`src/rtl/alu_pkg.sv`:
```
// alu_pkg -- shared ALU result definitions.
// Holds the default result width, the flag bit positions, and the packed flags
// type {ovf, zero, neg, cout} used by the ALU and its write-back buffer.
// Optional feature macro in this slice: ALU_WB_STICKY_EN (see alu_wb_buffer).
package alu_pkg;

  localparam int DW_DEFAULT = 32;

  localparam int FLG_COUT = 0;
  localparam int FLG_NEG  = 1;
  localparam int FLG_ZERO = 2;
  localparam int FLG_OVF  = 3;

  // Field order places cout at bit 0 and ovf at bit 3, matching FLG_* above.
  typedef struct packed {
    logic ovf;
    logic zero;
    logic neg;
    logic cout;
  } alu_flags_t;

  function automatic alu_flags_t pack_flags(input logic cout, input logic neg,
                                            input logic zero, input logic ovf);
    alu_flags_t f;
    f.cout = cout;
    f.neg  = neg;
    f.zero = zero;
    f.ovf  = ovf;
    return f;
  endfunction

endpackage

```
`src/rtl/alu_wb_buffer_if.sv`:
```
// alu_wb_buffer_if -- producer/consumer bundle around the ALU write-back buffer.
// Signals:
//   in_valid/in_ready, in_y, in_cout/in_neg/in_zero/in_ovf : ALU result input side
//   out_valid/out_ready, out_y, out_flags                   : head entry output side
// Handshake: a transfer happens on a rising edge where valid && ready are both 1.
// valid never depends on ready; the buffer's ready never depends on the other
// side's ready, and data is held stable while valid=1 and ready=0.
// Modports: master = ALU producer plus consumer (the environment), slave = buffer.
interface alu_wb_buffer_if #(
  parameter int DW = alu_pkg::DW_DEFAULT
);
  import alu_pkg::*;

  logic          in_valid;
  logic          in_ready;
  logic [DW-1:0] in_y;
  logic          in_cout;
  logic          in_neg;
  logic          in_zero;
  logic          in_ovf;
  logic          out_valid;
  logic          out_ready;
  logic [DW-1:0] out_y;
  alu_flags_t    out_flags;

  modport master (
    output in_valid, in_y, in_cout, in_neg, in_zero, in_ovf, out_ready,
    input  in_ready, out_valid, out_y, out_flags
  );

  modport slave (
    input  in_valid, in_y, in_cout, in_neg, in_zero, in_ovf, out_ready,
    output in_ready, out_valid, out_y, out_flags
  );

endinterface

```
`src/rtl/alu_wb_mem.sv`:
```
// alu_wb_mem -- DEPTH x W register array for the write-back buffer.
// Ports:
//   clk   : write clock
//   we    : write enable, writes wdata to mem[waddr] at the rising edge
//   waddr : write address
//   wdata : write data
//   raddr : asynchronous read address
//   rdata : mem[raddr], combinational
// Contents are not reset; the owner qualifies rdata with its own occupancy.
module alu_wb_mem #(
  parameter int DEPTH = 4,
  parameter int W     = 36,
  localparam int AW   = $clog2(DEPTH)
) (
  input  logic          clk,
  input  logic          we,
  input  logic [AW-1:0] waddr,
  input  logic [W-1:0]  wdata,
  input  logic [AW-1:0] raddr,
  output logic [W-1:0]  rdata
);

  logic [W-1:0] mem [DEPTH];

  always_ff @(posedge clk) begin
    if (we) mem[waddr] <= wdata;
  end

  assign rdata = mem[raddr];

endmodule

```
`src/rtl/alu_wb_buffer.sv`:
```
// alu_wb_buffer -- in-order buffer of ALU results {Y, flags} between the ALU
// and the register write-back stage.
// Ports:
//   clk, rst_n   : clock, asynchronous active-low reset
//   bus          : alu_wb_buffer_if.slave (in_* push side, out_* pop side)
//   count        : current occupancy, 0..DEPTH
//   clr_sticky   : clears the accumulated flags (sticky build only)
//   sticky_flags : OR of the flags of every pushed entry, packed like out_flags
// Build option: define ALU_WB_STICKY_EN to include the sticky flag register;
// otherwise sticky_flags is tied to 0 and clr_sticky is ignored.
module alu_wb_buffer
  import alu_pkg::*;
#(
  parameter int DEPTH = 4,
  parameter int DW    = DW_DEFAULT,
  localparam int AW   = $clog2(DEPTH),
  localparam int CW   = $clog2(DEPTH) + 1
) (
  input  logic           clk,
  input  logic           rst_n,
  alu_wb_buffer_if.slave bus,
  output logic [CW-1:0]  count,
  input  logic           clr_sticky,
  output alu_flags_t     sticky_flags
);

  logic [AW-1:0] wr_ptr;
  logic [AW-1:0] rd_ptr;
  logic          push;
  logic          pop;
  alu_flags_t    in_flags;
  logic [DW+3:0] rdata;

  // Ready/valid come straight from the registered count, so neither side sees
  // a combinational path from the other side's handshake.
  assign bus.in_ready  = (count != CW'(DEPTH));
  assign bus.out_valid = (count != '0);

  assign push = bus.in_valid  && bus.in_ready;
  assign pop  = bus.out_valid && bus.out_ready;

  assign in_flags = pack_flags(bus.in_cout, bus.in_neg, bus.in_zero, bus.in_ovf);

  // DEPTH is a power of two, so pointer increments wrap naturally.
  always_ff @(posedge clk or negedge rst_n) begin
    if (!rst_n) begin
      wr_ptr <= '0;
      rd_ptr <= '0;
      count  <= '0;
    end else begin
      if (push) wr_ptr <= wr_ptr + 1'b1;
      if (pop)  rd_ptr <= rd_ptr + 1'b1;
      case ({push, pop})
        2'b10:   count <= count + 1'b1;
        2'b01:   count <= count - 1'b1;
        default: count <= count;
      endcase
    end
  end

  alu_wb_mem #(
    .DEPTH (DEPTH),
    .W     (DW + 4)
  ) u_mem (
    .clk   (clk),
    .we    (push),
    .waddr (wr_ptr),
    .wdata ({in_flags, bus.in_y}),
    .raddr (rd_ptr),
    .rdata (rdata)
  );

  // Gating by out_valid makes the output read 0 when empty, including right
  // after reset when the array still holds stale or unknown contents.
  assign bus.out_y     = bus.out_valid ? rdata[DW-1:0] : '0;
  assign bus.out_flags = bus.out_valid ? alu_flags_t'(rdata[DW+3:DW]) : '0;

`ifdef ALU_WB_STICKY_EN
  // Clear and accumulate in one expression: a push in the clearing cycle still
  // leaves its flags set.
  always_ff @(posedge clk or negedge rst_n) begin
    if (!rst_n) begin
      sticky_flags <= '0;
    end else begin
      sticky_flags <= (clr_sticky ? alu_flags_t'(4'b0000) : sticky_flags)
                    | (push ? in_flags : alu_flags_t'(4'b0000));
    end
  end
`else
  logic unused_clr_sticky;
  assign unused_clr_sticky = clr_sticky;
  assign sticky_flags      = '0;
`endif

endmodule

```
`src/flat_wrapper.sv`:
```
// flat-port wrapper written by rule: the top's interface ports become plain ports
module alu_wb_buffer_flat import alu_pkg::*;
#(
  parameter int DEPTH = 4,
  parameter int DW    = DW_DEFAULT,
  localparam int AW   = $clog2(DEPTH),
  localparam int CW   = $clog2(DEPTH) + 1
)
  (clk, rst_n, count, clr_sticky, sticky_flags, bus_in_valid, bus_in_y, bus_in_cout, bus_in_neg, bus_in_zero, bus_in_ovf, bus_out_ready, bus_in_ready, bus_out_valid, bus_out_y, bus_out_flags);
  alu_wb_buffer_if #(.DW(DW)) bus_i ();
  input  logic clk;
  input  logic rst_n;
  output logic [CW-1:0] count;
  input  logic clr_sticky;
  output alu_flags_t sticky_flags;
  input wire logic [$bits(bus_i.in_valid)-1:0] bus_in_valid;
  input wire logic [$bits(bus_i.in_y)-1:0] bus_in_y;
  input wire logic [$bits(bus_i.in_cout)-1:0] bus_in_cout;
  input wire logic [$bits(bus_i.in_neg)-1:0] bus_in_neg;
  input wire logic [$bits(bus_i.in_zero)-1:0] bus_in_zero;
  input wire logic [$bits(bus_i.in_ovf)-1:0] bus_in_ovf;
  input wire logic [$bits(bus_i.out_ready)-1:0] bus_out_ready;
  output wire logic [$bits(bus_i.in_ready)-1:0] bus_in_ready;
  output wire logic [$bits(bus_i.out_valid)-1:0] bus_out_valid;
  output wire logic [$bits(bus_i.out_y)-1:0] bus_out_y;
  output wire logic [$bits(bus_i.out_flags)-1:0] bus_out_flags;
  assign bus_i.in_valid = bus_in_valid;
  assign bus_i.in_y = bus_in_y;
  assign bus_i.in_cout = bus_in_cout;
  assign bus_i.in_neg = bus_in_neg;
  assign bus_i.in_zero = bus_in_zero;
  assign bus_i.in_ovf = bus_in_ovf;
  assign bus_i.out_ready = bus_out_ready;
  assign bus_in_ready = bus_i.in_ready;
  assign bus_out_valid = bus_i.out_valid;
  assign bus_out_y = bus_i.out_y;
  assign bus_out_flags = bus_i.out_flags;
  alu_wb_buffer #(.DEPTH(DEPTH), .DW(DW)) u_core (.clk(clk), .rst_n(rst_n), .bus(bus_i), .count(count), .clr_sticky(clr_sticky), .sticky_flags(sticky_flags));
endmodule
```
`config.mk`:
```
export PLATFORM = asap7
export DESIGN_NAME = alu_wb_buffer_flat
export DESIGN_NICKNAME = d
export VERILOG_FILES = /design/src/rtl/alu_pkg.sv /design/src/rtl/alu_wb_buffer_if.sv /design/src/rtl/alu_wb_mem.sv /design/src/rtl/alu_wb_buffer.sv /design/src/flat_wrapper.sv
export SDC_FILE = /design/constraint.sdc
export NUM_CORES = 1
export LEC_CHECK = 0
export BUFFER_PORTS_ARGS = -buffer_cell BUFx2_ASAP7_75t_R
export CORE_AREA = 1.2 1.2 17.2 17.4
export CORNER = WC
export DETAILED_ROUTE_END_ITERATION = 8
export DIE_AREA = 0 0 18.4 18.6
export HOLD_SLACK_MARGIN = 3.0
export SLEW_MARGIN = 20
export SYNTH_ARGS = -nofsm -noshare
export SYNTH_HDL_FRONTEND = slang
export SYNTH_SLANG_ARGS = --single-unit
```
`constraint.sdc`:
```
# times in ps, capacitances in fF
create_clock -name clk -period 860 [get_ports clk]
set_input_delay 43 -clock clk [delete_from_list [all_inputs] [get_ports clk]]
set_output_delay 43 -clock clk [all_outputs]
set_load 0.5 [all_outputs]
```
Word-level counts from Yosys, hierarchy flattened
Memory sizes are Yosys's and may differ from the RTL's.
Index checks and enable logic that the tools add are counted.

word-level totals
  register bits = 7
  memory bits (writable) = 144
  bits of input ports = 41
  output and inout port bits = 45
  word-level logic and storage cells = 20
  memories kept = 1

memories
  memory            depth  bits a word  read ports  clocked after memory_dff  wr ports  RTL line          RTL
  u_core.u_mem.mem  4      36           1           0                         1         alu_wb_mem.sv:23  logic [W-1:0] mem [DEPTH];

cells by class
  $add $sub $neg = 4
  eq/ne operators = 3
  multiplexer cells = 5
  reduce and logical (&&, ||, !) cells = 4

operators with widths
  cell                                                                   number
  32-bit 2-to-1 mux                                                      1
  3-bit one-hot mux with 2 select lines                                  1
  2-bit by 1-bit adder with 2-bit output, second input constant          2
  4-bit 2-to-1 mux                                                       1
  3-bit by 1-bit adder with 3-bit output, second input constant          1
  3-bit inequality test, second input constant                           1
  3-bit nonzero test                                                     1
  3-bit by 1-bit subtractor with 3-bit output, second input constant     1
  2-bit by 1-bit equality test with 1-bit output, second input constant  1
  2-bit equality test, second input constant                             1
  1-bit logical AND                                                      2
  1-bit 2-to-1 mux                                                       2
  2-bit nonzero test                                                     1

Longest topological paths before layout
Gate-level depths: netlist of run 1.

  depth after elaboration = 4
  gate-level depth with buffers = 7
  gate-level depth less buffers = 5

Hierarchy
From an unflattened synthesis of run 1, not the netlist that was laid out.

unflattened totals
  cells, all modules = 894
  area, all modules = 111.552 um^2

by module, submodules not included
  module         instances  cells an instance  area each (um^2)  seq. area each (um^2)
  alu_wb_mem     1          799                99.450            41.990
  alu_wb_buffer  1          95                 12.101            2.654

Least setup slack after synthesis of run 1
No wires, ideal clock.

  kind = register to register
  from = reg u_core.count[1]
  to = mem u_core.u_mem.mem[2][18]
  setup time = 28.1 ps
  arrival = 343.0 ps
  required time = 831.9 ps
  setup slack = 488.9 ps
  cell stages (with the launch flop) = 7
  path buffers = 2
  period minus slack after synthesis = 371.1 ps
  cell sequence = DFFASRHQNx1 -> INVx2 -> OA31x2 -> BUFx3 -> BUFx4f -> AND4x1 -> AO21x2

between the ends
  longest elaborated chain between the ends = 4

RTL lines
  item                                    RTL line             RTL
  start, declared                         alu_wb_buffer.sv:22  output logic [CW-1:0] count,
  start signal, assigned                  alu_wb_buffer.sv:54  2'b10: count <= count + 1'b1;
  start signal, assigned                  alu_wb_buffer.sv:55  2'b01: count <= count - 1'b1;
  start signal, assigned                  alu_wb_buffer.sv:56  default: count <= count;
  3-bit inequality test                   alu_wb_buffer.sv:36  assign bus.in_ready = (count != CW'(DEPTH));
  1-bit logical AND                       alu_wb_buffer.sv:39  assign push = bus.in_valid && bus.in_ready;
  1-bit 2-to-1 mux                        alu_wb_mem.sv:26     if (we) mem[waddr] <= wdata;
  1-bit 2-to-1 mux (not written as such)  alu_wb_mem.sv:26
  end, declared                           alu_wb_mem.sv:23

No other way between the ends.

Worst setup path in the final report of run 1
  from = reg u_core.count[0]
  to = out bus_in_ready

between the ends
  longest elaborated chain between the ends = 1

RTL lines
  item                   RTL line             RTL
  3-bit inequality test  alu_wb_buffer.sv:36
  end, declared          flat_wrapper.sv:23   output wire logic [$bits(bus_i.in_ready)-1:0] bus_in_ready;

No other way between the ends.

==> impl_metrics.py, run 1 <==
metrics = {
    "logic_synthesis": {
        "postSynth.asyncResetShare": 0.0464,
        "synth_seq_cells": 151,
        "synth_top_cell_by_area": "DFFHQNx1",
        "syn_inst": 847,
        "synthDistinctLibCells": 28,
        "yosys_warnings": 1,
        "netlist.area_leader.share": 0.397,
        "synth_area_leaders": "DFFHQNx1, OA21x2, NAND2x1",
        "syn_area_per_cell_sq_um": 0.125,
        "netlist_area_sq_um": 106,
        "synth_flop_cell": "DFFHQNx1",
        "seq_area_frac_synth": 0.422,
    },
    "global_route": {
        "grt_pass1_vias": 7032,
        "grt_pass1_wl_microns": 3560,
        "grtUsageTotal": 0.0813,
        "grt_max_degree": 108,
        "grt_overflow": 0,
    },
    "sta": {
        "timing_hold_violations_final": 0,
        "fin_crit_sh": 0.746,
        "holdWs_ps": 9.42,
        "finClkSkew_ps": 7.52,
        "worst_pin_slew_ps": 245,
        "fmax_mhz": 1560,
        "post-route-min-period_ps": 641,
        "slew_violations": 0,
        "rsz0062_at_grt": "false",
        "setup_tns_ps": 0,
        "final-setup-viol-count": 0,
        "relSlewSlack": 0.234,
    },
    "layout": {
        "utilization": 0.489,
        "diodes": 0,
        "final_cell_count_no_fill": 1133,
        "finalNetCount": 1044,
        "fillers": 1381,
        "layout-drive-gt1-share": 0.457,
        "area_delta_synth_final_pct": 17.3,
    },
    "drt": {
        "route.vias.total": 8023,
        "wl_m3_microns": 1090,
        "remaining_drc_errors": 0,
        "drt-total-wl_microns": 2340,
        "first_pass_iters": 4,
        "wl_m2_microns": 996,
        "drtAntennaViolNets": 0,
        "drt_first_iter_violations": 146,
        "wl_per_cell_microns": 2.07,
        "avgViaCountPerCell": 7.08,
        "m4_length_microns": 179,
    },
    "power_and_ir_drop": {
        "powerDensity_nw_per_um2": 7870,
        "peakVddDrop_mv": 2.69,
        "power.total_mw": 0.976,
        "p_leak_nw": 1420,
    },
    "clocking": {
        "root_buffer": "BUFx4",
        "hold_buffers": 89,
        "cts_tree": "done",
        "cts_resized": 0,
        "h-tree-depth": 4,
        "cts.sinks": 151,
        "clockBufferDepth": 2,
        "cts-buffers-inserted": 17,
        "postCtsSetupBuffers": 0,
        "clock_latency_ps": 124,
        "clkTransAtPathRegs_ps": 23,
    },
    "worst_setup_path": {
        "r2r_slack_ps": 274,
        "crit_path_end_kind": "output port",
        "required_ps": 817,
        "crit_fanout": 40,
        "critPathKind": "reg -> out",
        "critPathLaunchType": "flop",
        "arrival_ps": 598,
    },
    "die": {
        "die_h_microns": 18.6,
        "die_w_microns": 18.4,
        "start_util": 0.417,
        "core-area_sq_um": 254,
        "num_rows": 59,
        "dieArea_sq_um": 342,
        "io_pins": 86,
    },
    "outcome": {
        "status": "complete, no violations",
    },
    "min_path": {
        "min_path_type": "in -> reg",
    },
    "placed_design": {
        "dp_hpwl_microns": 1280,
        "placedCellCount": 989,
        "gp_congestion": 0.525,
        "portBuffers": 80,
    },
    "run": {
        "maxCapViolCount": 0,
    },
}
## path summary, 6_finish.rpt
check,from,endpoint,cells after the start
max,u_core.count[0],bus_in_ready,4
min,bus_in_y[13],u_core.u_mem.mem[2][13],4
max reg2reg,u_core.wr_ptr[0],u_core.u_mem.mem[0][11],4
min reg2reg,u_core.u_mem.mem[1][3],u_core.u_mem.mem[1][3],2
max in group asynchronous,rst_n,u_core.wr_ptr[1],6
min in group asynchronous,rst_n,u_core.count[2],6
## registers in the layout (all words and copies together), names as in the netlist
name and cells:
u_core.wr_ptr 2, u_core.rd_ptr 2, u_core.count 3, u_core.u_mem.mem 144
## per-layer routing
| metal | GRT usage | part of all wire | vias to the layer above |
|---|---|---|---|
| M1 | - | - | 3148 |
| M5 | 0.0223 | 0.032 | 0 |
| M6 | 0 | 0 | 0 |
| M3 | 0.158 | 0.46 | 388 |
| M7 | 0 | 0 | - |
| M2 | 0.196 | 0.43 | 4417 |
| M4 | 0.0225 | 0.076 | 70 |
## power breakdown
group          total, mW  switching, mW  internal, mW  leakage, nW
Sequential         0.358         0.0452         0.312          465
Clock              0.155         0.0616        0.0937          106
Combinational      0.463          0.200         0.262          850
## cell usage after synthesis (2+ instances only)
library cell / number
AND3x1: 40
AND4x1: 36
AO21x1: 42
AO21x2: 33
BUFx12f: 3
BUFx2: 57
BUFx3: 12
BUFx4f: 3
BUFx6f: 2
DFFASRHQNx1: 7
DFFHQNx1: 144
INVx1: 114
INVx2: 2
INVx4: 2
NAND2x1: 112
NOR2x1: 2
OA211x2: 73
OA21x2: 109
OR3x1: 42
XNOR2x2: 4
## logic make-up after synthesis
kind of cell | after synthesis | synth area share
buffers and inverters | 195 | 0.113
DFF | 151 | 0.422
AOI/OAI and AO/OA | 260 | 0.258
and+or+nand+nor | 235 | 0.201
xor gates and xnor gates | 4 | 0.00606
other | 2 | 0.000827
## cells in the final DEF, fill, tap and decap left out, types with 7 or more instances in the layout
| cell | synthesis | final |
|---|---|---|
| BUFx2 | 57 | 200 |
| DFFHQNx1 | 144 | 144 |
| INVx1 | 114 | 112 |
| NAND2x1 | 112 | 112 |
| OA21x2 | 109 | 109 |
| OA211x2 | 73 | 73 |
| OR3x1 | 42 | 42 |
| AO21x1 | 42 | 42 |
| AND3x1 | 40 | 40 |
| AND4x1 | 36 | 36 |
| AO21x2 | 33 | 33 |
| BUFx10 | 0 | 19 |
| DFFASRHQNx1 | 7 | 7 |
| TIEHIx1 | 1 | 7 |
## stage by stage
step | setup slack (ps) | cell area, sq um
floorplan | 489 | 106
global route | 178 | 124
global placement | 286 | 110
finish | 219 | 124
detailed placement | 282 | 110
CTS | 203 | 122
## final cells by class
| type | instances | area, sq um | area share |
|---|---|---|---|
| clock buffers | 27 | 4.99 | 0.0402 |
| clock inverters | 4 | 0.321 | 0.00258 |
| inverters | 118 | 5.31 | 0.0428 |
| multi-input cells | 499 | 49.2 | 0.396 |
| flip-flops and latches | 151 | 44.6 | 0.360 |
| well taps | 118 | 3.44 | 0.0277 |
| tie cells | 11 | 0.481 | 0.00388 |
| repair buffers | 205 | 15.7 | 0.127 |
## critical path: stages, from the launching register on
cell	delay, ps
DFFASRHQNx1	138
AND3x4	106
INVx2	28
BUFx2	126
BUFx2	67
No activity file was read; power rests on OpenSTA's default activity.
==> run 2, diff against run 1 <==
--- a/config.mk
+++ b/config.mk
@@ -5,11 +5,12 @@
 export SDC_FILE = /design/constraint.sdc
 export NUM_CORES = 1
 export LEC_CHECK = 0
+export ABC_AREA = 1
 export BUFFER_PORTS_ARGS = -buffer_cell BUFx2_ASAP7_75t_R
-export CORE_AREA = 1.2 1.2 17.2 17.4
+export CORE_AREA = 1.2 1.2 17.3 17.5
 export CORNER = WC
 export DETAILED_ROUTE_END_ITERATION = 8
-export DIE_AREA = 0 0 18.4 18.6
+export DIE_AREA = 0 0 18.5 18.7
 export HOLD_SLACK_MARGIN = 3.0
 export SLEW_MARGIN = 20
 export SYNTH_ARGS = -nofsm -noshare
==> constraint.sdc (replaced) <==
# times in ps, capacitances in fF
create_clock -name clk -period 520 [get_ports clk]
set_input_delay 26 -clock clk [delete_from_list [all_inputs] [get_ports clk]]
set_output_delay 26 -clock clk [all_outputs]
set_load 0.5 [all_outputs]
==> impl_metrics.py, run 2 <==
metrics = {
    "die": {
        "die_h_microns": 18.7,
        "core-area_sq_um": 255,
        "io_pins": 86,
        "num_rows": 59,
        "dieArea_sq_um": 346,
        "die_w_microns": 18.5,
        "start_util": 0.420,
    },
    "layout": {
        "largest_reg_flops": 144,
        "finalNetCount": 1100,
        "fillers": 1416,
        "diodes": 0,
        "layout.cells.most_common": "BUFx2",
        "area_delta_synth_final_pct": 22.0,
        "layout-drive-gt1-share": 0.296,
        "layout_common_cells": "BUFx2, OAI21x1, AO21x1, DFFHQNx1, NAND2x1",
        "multi_input_area_sq_um": 50.7,
        "stdcell_area_sq_um": 131,
        "top_regs": "u_core.u_mem.mem (144), u_core.count (3)",
        "regMostFlops": "u_core.u_mem.mem",
        "seqCellArea_sq_um": 44.6,
        "utilization": 0.513,
    },
    "global_route": {
        "grtUsageTotal": 0.0736,
        "grt_max_degree": 73,
        "grt_overflow": 0,
        "grt_pass1_wl_microns": 3330,
        "grt_pass1_vias": 7265,
    },
    "worst_setup_path": {
        "crit_fanout": 72,
        "crit_path_end_kind": "output port",
        "reg2reg_to": "u_core.u_mem.mem[3][16]",
        "r2r_slack_ps": 30,
        "critPathKind": "reg -> out",
        "r2r_start": "u_core.count[2]",
        "arrival_ps": 480,
        "crit_end": "bus_out_y[12]",
        "crit_path_start": "u_core.rd_ptr[1]",
        "r2r_cells": 8,
        "critPathLaunchType": "flop",
        "required_ps": 494,
    },
    "placed_design": {
        "dp_slack_ps": 72.1,
        "dpl_cell_area_sq_um": 113,
        "portBuffers": 80,
        "gp_congestion": 0.509,
        "dp_hpwl_microns": 1250,
    },
    "logic_synthesis": {
        "synth_seq_cells": 151,
        "synthSimpleGateAreaFrac": 0.142,
        "synth_fa_ha_area_frac": 0,
        "synth_compound_area_frac": 0.319,
        "netlist_area_sq_um": 107,
        "synth_top_cell_by_area": "DFFHQNx1",
        "yosys_warnings": 1,
        "synth_comb_area_leader": "compound AO/OA/AOI/OAI gates",
        "netlist.area_leader.share": 0.391,
        "synthXorXnorAreaFrac": 0.0105,
        "synthMostInstantiatedCell": "OAI21x1",
        "synthTopCellsByCount": "OAI21x1, AO21x1, DFFHQNx1",
        "syn_area_per_cell_sq_um": 0.129,
        "seq_area_frac_synth": 0.416,
        "synthDistinctLibCells": 27,
        "synth_flop_cell": "DFFHQNx1",
        "syn_inst": 833,
        "postSynth.asyncResetShare": 0.0464,
        "synth_area_leaders": "DFFHQNx1, OAI21x1, AO21x1",
    },
    "clocking": {
        "cts-buffers-inserted": 17,
        "h-tree-depth": 4,
        "clock_latency_ps": 124,
        "root_buffer": "BUFx4",
        "clockBufferDepth": 2,
        "cts.sinks": 151,
        "clkTransAtPathRegs_ps": 24,
        "cts_tree": "done",
    },
    "drt": {
        "route.vias.total": 7417,
        "drt-total-wl_microns": 2040,
        "remaining_drc_errors": 0,
        "first_pass_iters": 4,
        "drt_first_iter_violations": 113,
        "wl_per_cell_microns": 1.71,
        "avgViaCountPerCell": 6.23,
        "drtAntennaViolNets": 0,
    },
    "outcome": {
        "status": "complete, no violations",
    },
    "sta": {
        "relSlewSlack": 0.474,
        "fmax_mhz": 1980,
        "setup_tns_ps": 0,
        "setup_slack_ps": 14.2,
        "final-setup-viol-count": 0,
        "worst_pin_slew_ps": 168,
        "post-route-min-period_ps": 506,
        "finClkSkew_ps": 8.55,
        "rsz0062_at_grt": "false",
        "timing_hold_violations_final": 0,
        "slew_violations": 0,
        "fin_crit_sh": 0.973,
    },
    "power_and_ir_drop": {
        "p_leak_nw": 1500,
        "powerDensity_nw_per_um2": 12800,
        "peakVddDrop_mv": 4.42,
    },
    "run": {
        "maxCapViolCount": 0,
    },
    "min_path": {
        "min_path_type": "in -> async",
    },
}
-- run 2: cell types whose count changed in the layout (fill, tap and decap cells not counted), sizes merged, moves of 2 or more --
| cell | previous run | this run |
|---|---|---|
| OR3 | 42 | 2 |
| INV | 122 | 127 |
| BUF | 232 | 282 |
| OAI21 | 0 | 147 |
| OA21 | 109 | 0 |
| AO21 | 75 | 144 |
| NAND2 | 112 | 150 |
| XOR2 | 0 | 6 |
| XNOR2 | 4 | 1 |
| AOI21 | 1 | 39 |
| AND4 | 36 | 0 |
| AND3 | 41 | 2 |
| NAND3 | 1 | 3 |
| OA211 | 73 | 0 |
-- run 2: logic make-up after synthesis --
logic type      after synthesis
simple gates                163
buf+inv                     180
flops                       151
compound gates              330
xor+xnor                      7
other cells                   2
-- run 2: area by class of cell --
| type | instances | share of cell area |
|---|---|---|
| Multi-Input combinational cell | 500 | 0.387 |
| Sequential cell | 151 | 0.341 |
| Timing Repair Buffer | 258 | 0.150 |
| Clock buffer | 24 | 0.0437 |
| Inverter | 118 | 0.0405 |
| Tap cell | 118 | 0.0263 |
| Clock inverter | 8 | 0.00723 |
| Tie cell | 11 | 0.00367 |
| Timing Repair inverter | 2 | 0.000890 |
-- run 2: critical path: stages, from the launching register on --
cell,delay [ps]
DFFASRHQNx1,119
BUFx10,77
AO21x1,50
AO21x1,37
AOI21x1,19
BUFx2,34
-- run 2: worst min-delay path by stage --
stage	startpoint	endpoint	slack, ps	depth (start not counted)
after detailed placement	rst_n	u_core.count[0]	30	1
after CTS	rst_n	u_core.count[2]	8	6
after floorplan	rst_n	u_core.count[0]	-2	0
after global placement	rst_n	u_core.count[0]	29	1
final	rst_n	u_core.count[2]	10	6
after global routing	rst_n	u_core.count[0]	6	6
-- run 2: per-layer routing --
layer  vias to the layer above  track usage  wire (microns)
M4                          59       0.0195             120
M1                        3109            -               -
M7                           -            0               0
M5                           0       0.0207              61
M3                         259        0.150            1000
M2                        3990        0.168             851
M6                           0            0               0
-- run 2: what timing repair did --
item,CTS,global route
endpoints found under the setup margin,33,33
gates resized for setup,6,5
endpoints found under the hold margin,157,0
setup buffers,1,0
gates cloned,1,1
hold buffers,154,0
-- run 2: stage by stage --
stage | hold WS (ps) | power (mW) | std cells
2_1_floorplan | -2.25 | 1.24 | 842
3_3_place_gp | 28.6 | 1.36 | 1001
3_5_place_dp | 29.6 | 1.37 | 1001
4_1_cts | 7.67 | 1.69 | 1189
5_1_grt | 6.19 | 1.75 | 1190
6_report | 9.86 | 1.68 | 1190
-- run 2: power breakdown --
| part | internal (mW) | leakage (nW) | switching [mW] |
|---|---|---|---|
| Sequential | 0.522 | 449 | 0.0836 |
| Clock | 0.192 | 134 | 0.112 |
| Combinational | 0.366 | 914 | 0.402 |
| Total | 1.08 | 1500 | 0.598 |
==> run 3, diff against run 2 <==
--- a/config.mk
+++ b/config.mk
@@ -6,11 +6,11 @@
 export NUM_CORES = 1
 export LEC_CHECK = 0
 export ABC_AREA = 1
-export BUFFER_PORTS_ARGS = -buffer_cell BUFx2_ASAP7_75t_R
 export CORE_AREA = 1.2 1.2 17.3 17.5
 export CORNER = WC
 export DETAILED_ROUTE_END_ITERATION = 8
 export DIE_AREA = 0 0 18.5 18.7
+export DONT_BUFFER_PORTS = 1
 export HOLD_SLACK_MARGIN = 3.0
 export SLEW_MARGIN = 20
 export SYNTH_ARGS = -nofsm -noshare
==> impl_metrics.py, run 3 (synthesis results as in run 2) <==
metrics = {
    "sta": {
        "fmax_mhz": 2030,
        "finClkSkew_ps": 9.21,
        "final-setup-viol-count": 0,
        "rsz0062_at_grt": "false",
        "post-route-min-period_ps": 492,
        "setup_tns_ps": 0,
        "fin_crit_sh": 0.947,
        "relSlewSlack": 0.416,
        "slew_violations": 0,
        "worst_pin_slew_ps": 187,
        "timing_hold_violations_final": 0,
    },
    "clocking": {
        "clock_latency_ps": 124,
        "clkTransAtPathRegs_ps": 26,
        "cts-buffers-inserted": 17,
        "clockBufferDepth": 2,
        "root_buffer": "BUFx4",
        "h-tree-depth": 4,
        "cts_tree": "done",
        "cts.sinks": 151,
    },
    "drt": {
        "route.vias.total": 7649,
        "avgViaCountPerCell": 6.23,
        "drt-total-wl_microns": 2120,
        "drtAntennaViolNets": 0,
        "remaining_drc_errors": 0,
        "wl_per_cell_microns": 1.73,
        "first_pass_iters": 3,
        "drt_first_iter_violations": 82,
    },
    "power_and_ir_drop": {
        "peakVddDrop_mv": 4.98,
        "p_leak_nw": 1530,
        "powerDensity_nw_per_um2": 12300,
    },
    "run": {
        "maxCapViolCount": 0,
    },
    "outcome": {
        "status": "complete, no violations",
    },
    "worst_setup_path": {
        "crit_path_end_kind": "output port",
        "r2r_slack_ps": 37,
        "required_ps": 494,
        "critPathLaunchType": "flop",
        "critPathKind": "reg -> out",
        "reg2reg_to": "u_core.u_mem.mem[2][9]",
        "crit_fanout": 16,
        "r2r_start": "u_core.count[2]",
        "crit_path_start": "u_core.count[0]",
        "arrival_ps": 466,
        "r2r_cells": 8,
        "crit_end": "bus_out_flags[1]",
    },
    "layout": {
        "finalNetCount": 1137,
        "area_delta_synth_final_pct": 23.8,
        "diodes": 0,
        "utilization": 0.521,
        "largest_reg_flops": 144,
        "layout-drive-gt1-share": 0.318,
        "layout_common_cells": "BUFx2, OAI21x1, AO21x1, DFFHQNx1, NAND2x1",
        "layout.cells.most_common": "BUFx2",
        "fillers": 1382,
        "top_regs": "u_core.u_mem.mem (144), u_core.count (3)",
        "regMostFlops": "u_core.u_mem.mem",
    },
    "die": {
        "io_pins": 86,
        "dieArea_sq_um": 346,
        "core-area_sq_um": 255,
        "die_w_microns": 18.5,
        "num_rows": 59,
        "start_util": 0.420,
        "die_h_microns": 18.7,
    },
    "global_route": {
        "grt_pass1_wl_microns": 3350,
        "grt_max_degree": 73,
        "grtUsageTotal": 0.0750,
        "grt_pass1_vias": 7021,
        "grt_overflow": 0,
    },
    "placed_design": {
        "dp_hpwl_microns": 1250,
        "portBuffers": 0,
        "gp_congestion": 0.517,
    },
    "min_path": {
        "min_path_type": "in -> async",
    },
}
[run 3: power by group]
group          switching (mW)  internal (mW)
Sequential             0.0833          0.523
Clock                   0.110          0.161
Combinational           0.400          0.357
Total                   0.592           1.04
[run 3: area by class of cell]
cell class / count / area, sq um / area share
repair buffers: 297 / 22.8 / 0.172
clock inverters: 7 / 0.642 / 0.00482
multi-input cells: 500 / 50.7 / 0.381
well taps: 118 / 3.44 / 0.0259
flip-flops and latches: 151 / 44.6 / 0.336
clock buffers: 25 / 4.99 / 0.0375
tie cells: 11 / 0.481 / 0.00362
inverters: 118 / 5.29 / 0.0398
[run 3: what timing repair did]
action | 4_1_cts | 5_1_grt
endpoints found under the setup margin | 22 | 24
gates cloned | 0 | 0
gates resized for setup | 0 | 3
pin swaps | 0 | 0
setup buffers | 2 | 0
endpoints found under the hold margin | 158 | 97
hold buffers | 192 | 75
[run 3: worst max-delay path, stage by stage (launching register included)]
cell	delay, ps
DFFASRHQNx1	102
AND2x4	48
NAND2x1	41
INVx5	50
BUFx2	70
AOI21x1	30
[run 3: layer usage]
layer	share of wire	global-route usage	up-vias	routed length [microns]
M7	0	0	-	0
M6	0	0	0	0
M5	0.027	0.0212	0	57
M4	0.062	0.0230	52	131
M3	0.49	0.148	261	1040
M2	0.42	0.174	4153	888
M1	-	-	3183	-
[run 3: metrics by stage]
step | cells | setup slack (ps) | area, sq um | hold slack, ps | total power, mW
global route | 1227 | 0.666 | 133 | 5.46 | 1.71
finish | 1227 | 27.8 | 133 | 13.0 | 1.64
global placement | 924 | 70.3 | 107 | -1.82 | 1.29
floorplan | 842 | 126 | 108 | -2.25 | 1.24
CTS | 1150 | 4.40 | 127 | -94.6 | 1.63
detailed placement | 924 | 68.5 | 107 | -1.85 | 1.29
[run 3: worst min-delay path by stage]
stage | endpoint | cells after the start
after floorplan | u_core.count[0] | 0
after global placement | u_core.count[0] | 0
after detailed placement | u_core.count[0] | 0
after CTS | u_core.u_mem.mem[3][35] | 2
after global routing | u_core.count[2] | 6
final | u_core.wr_ptr[1] | 6
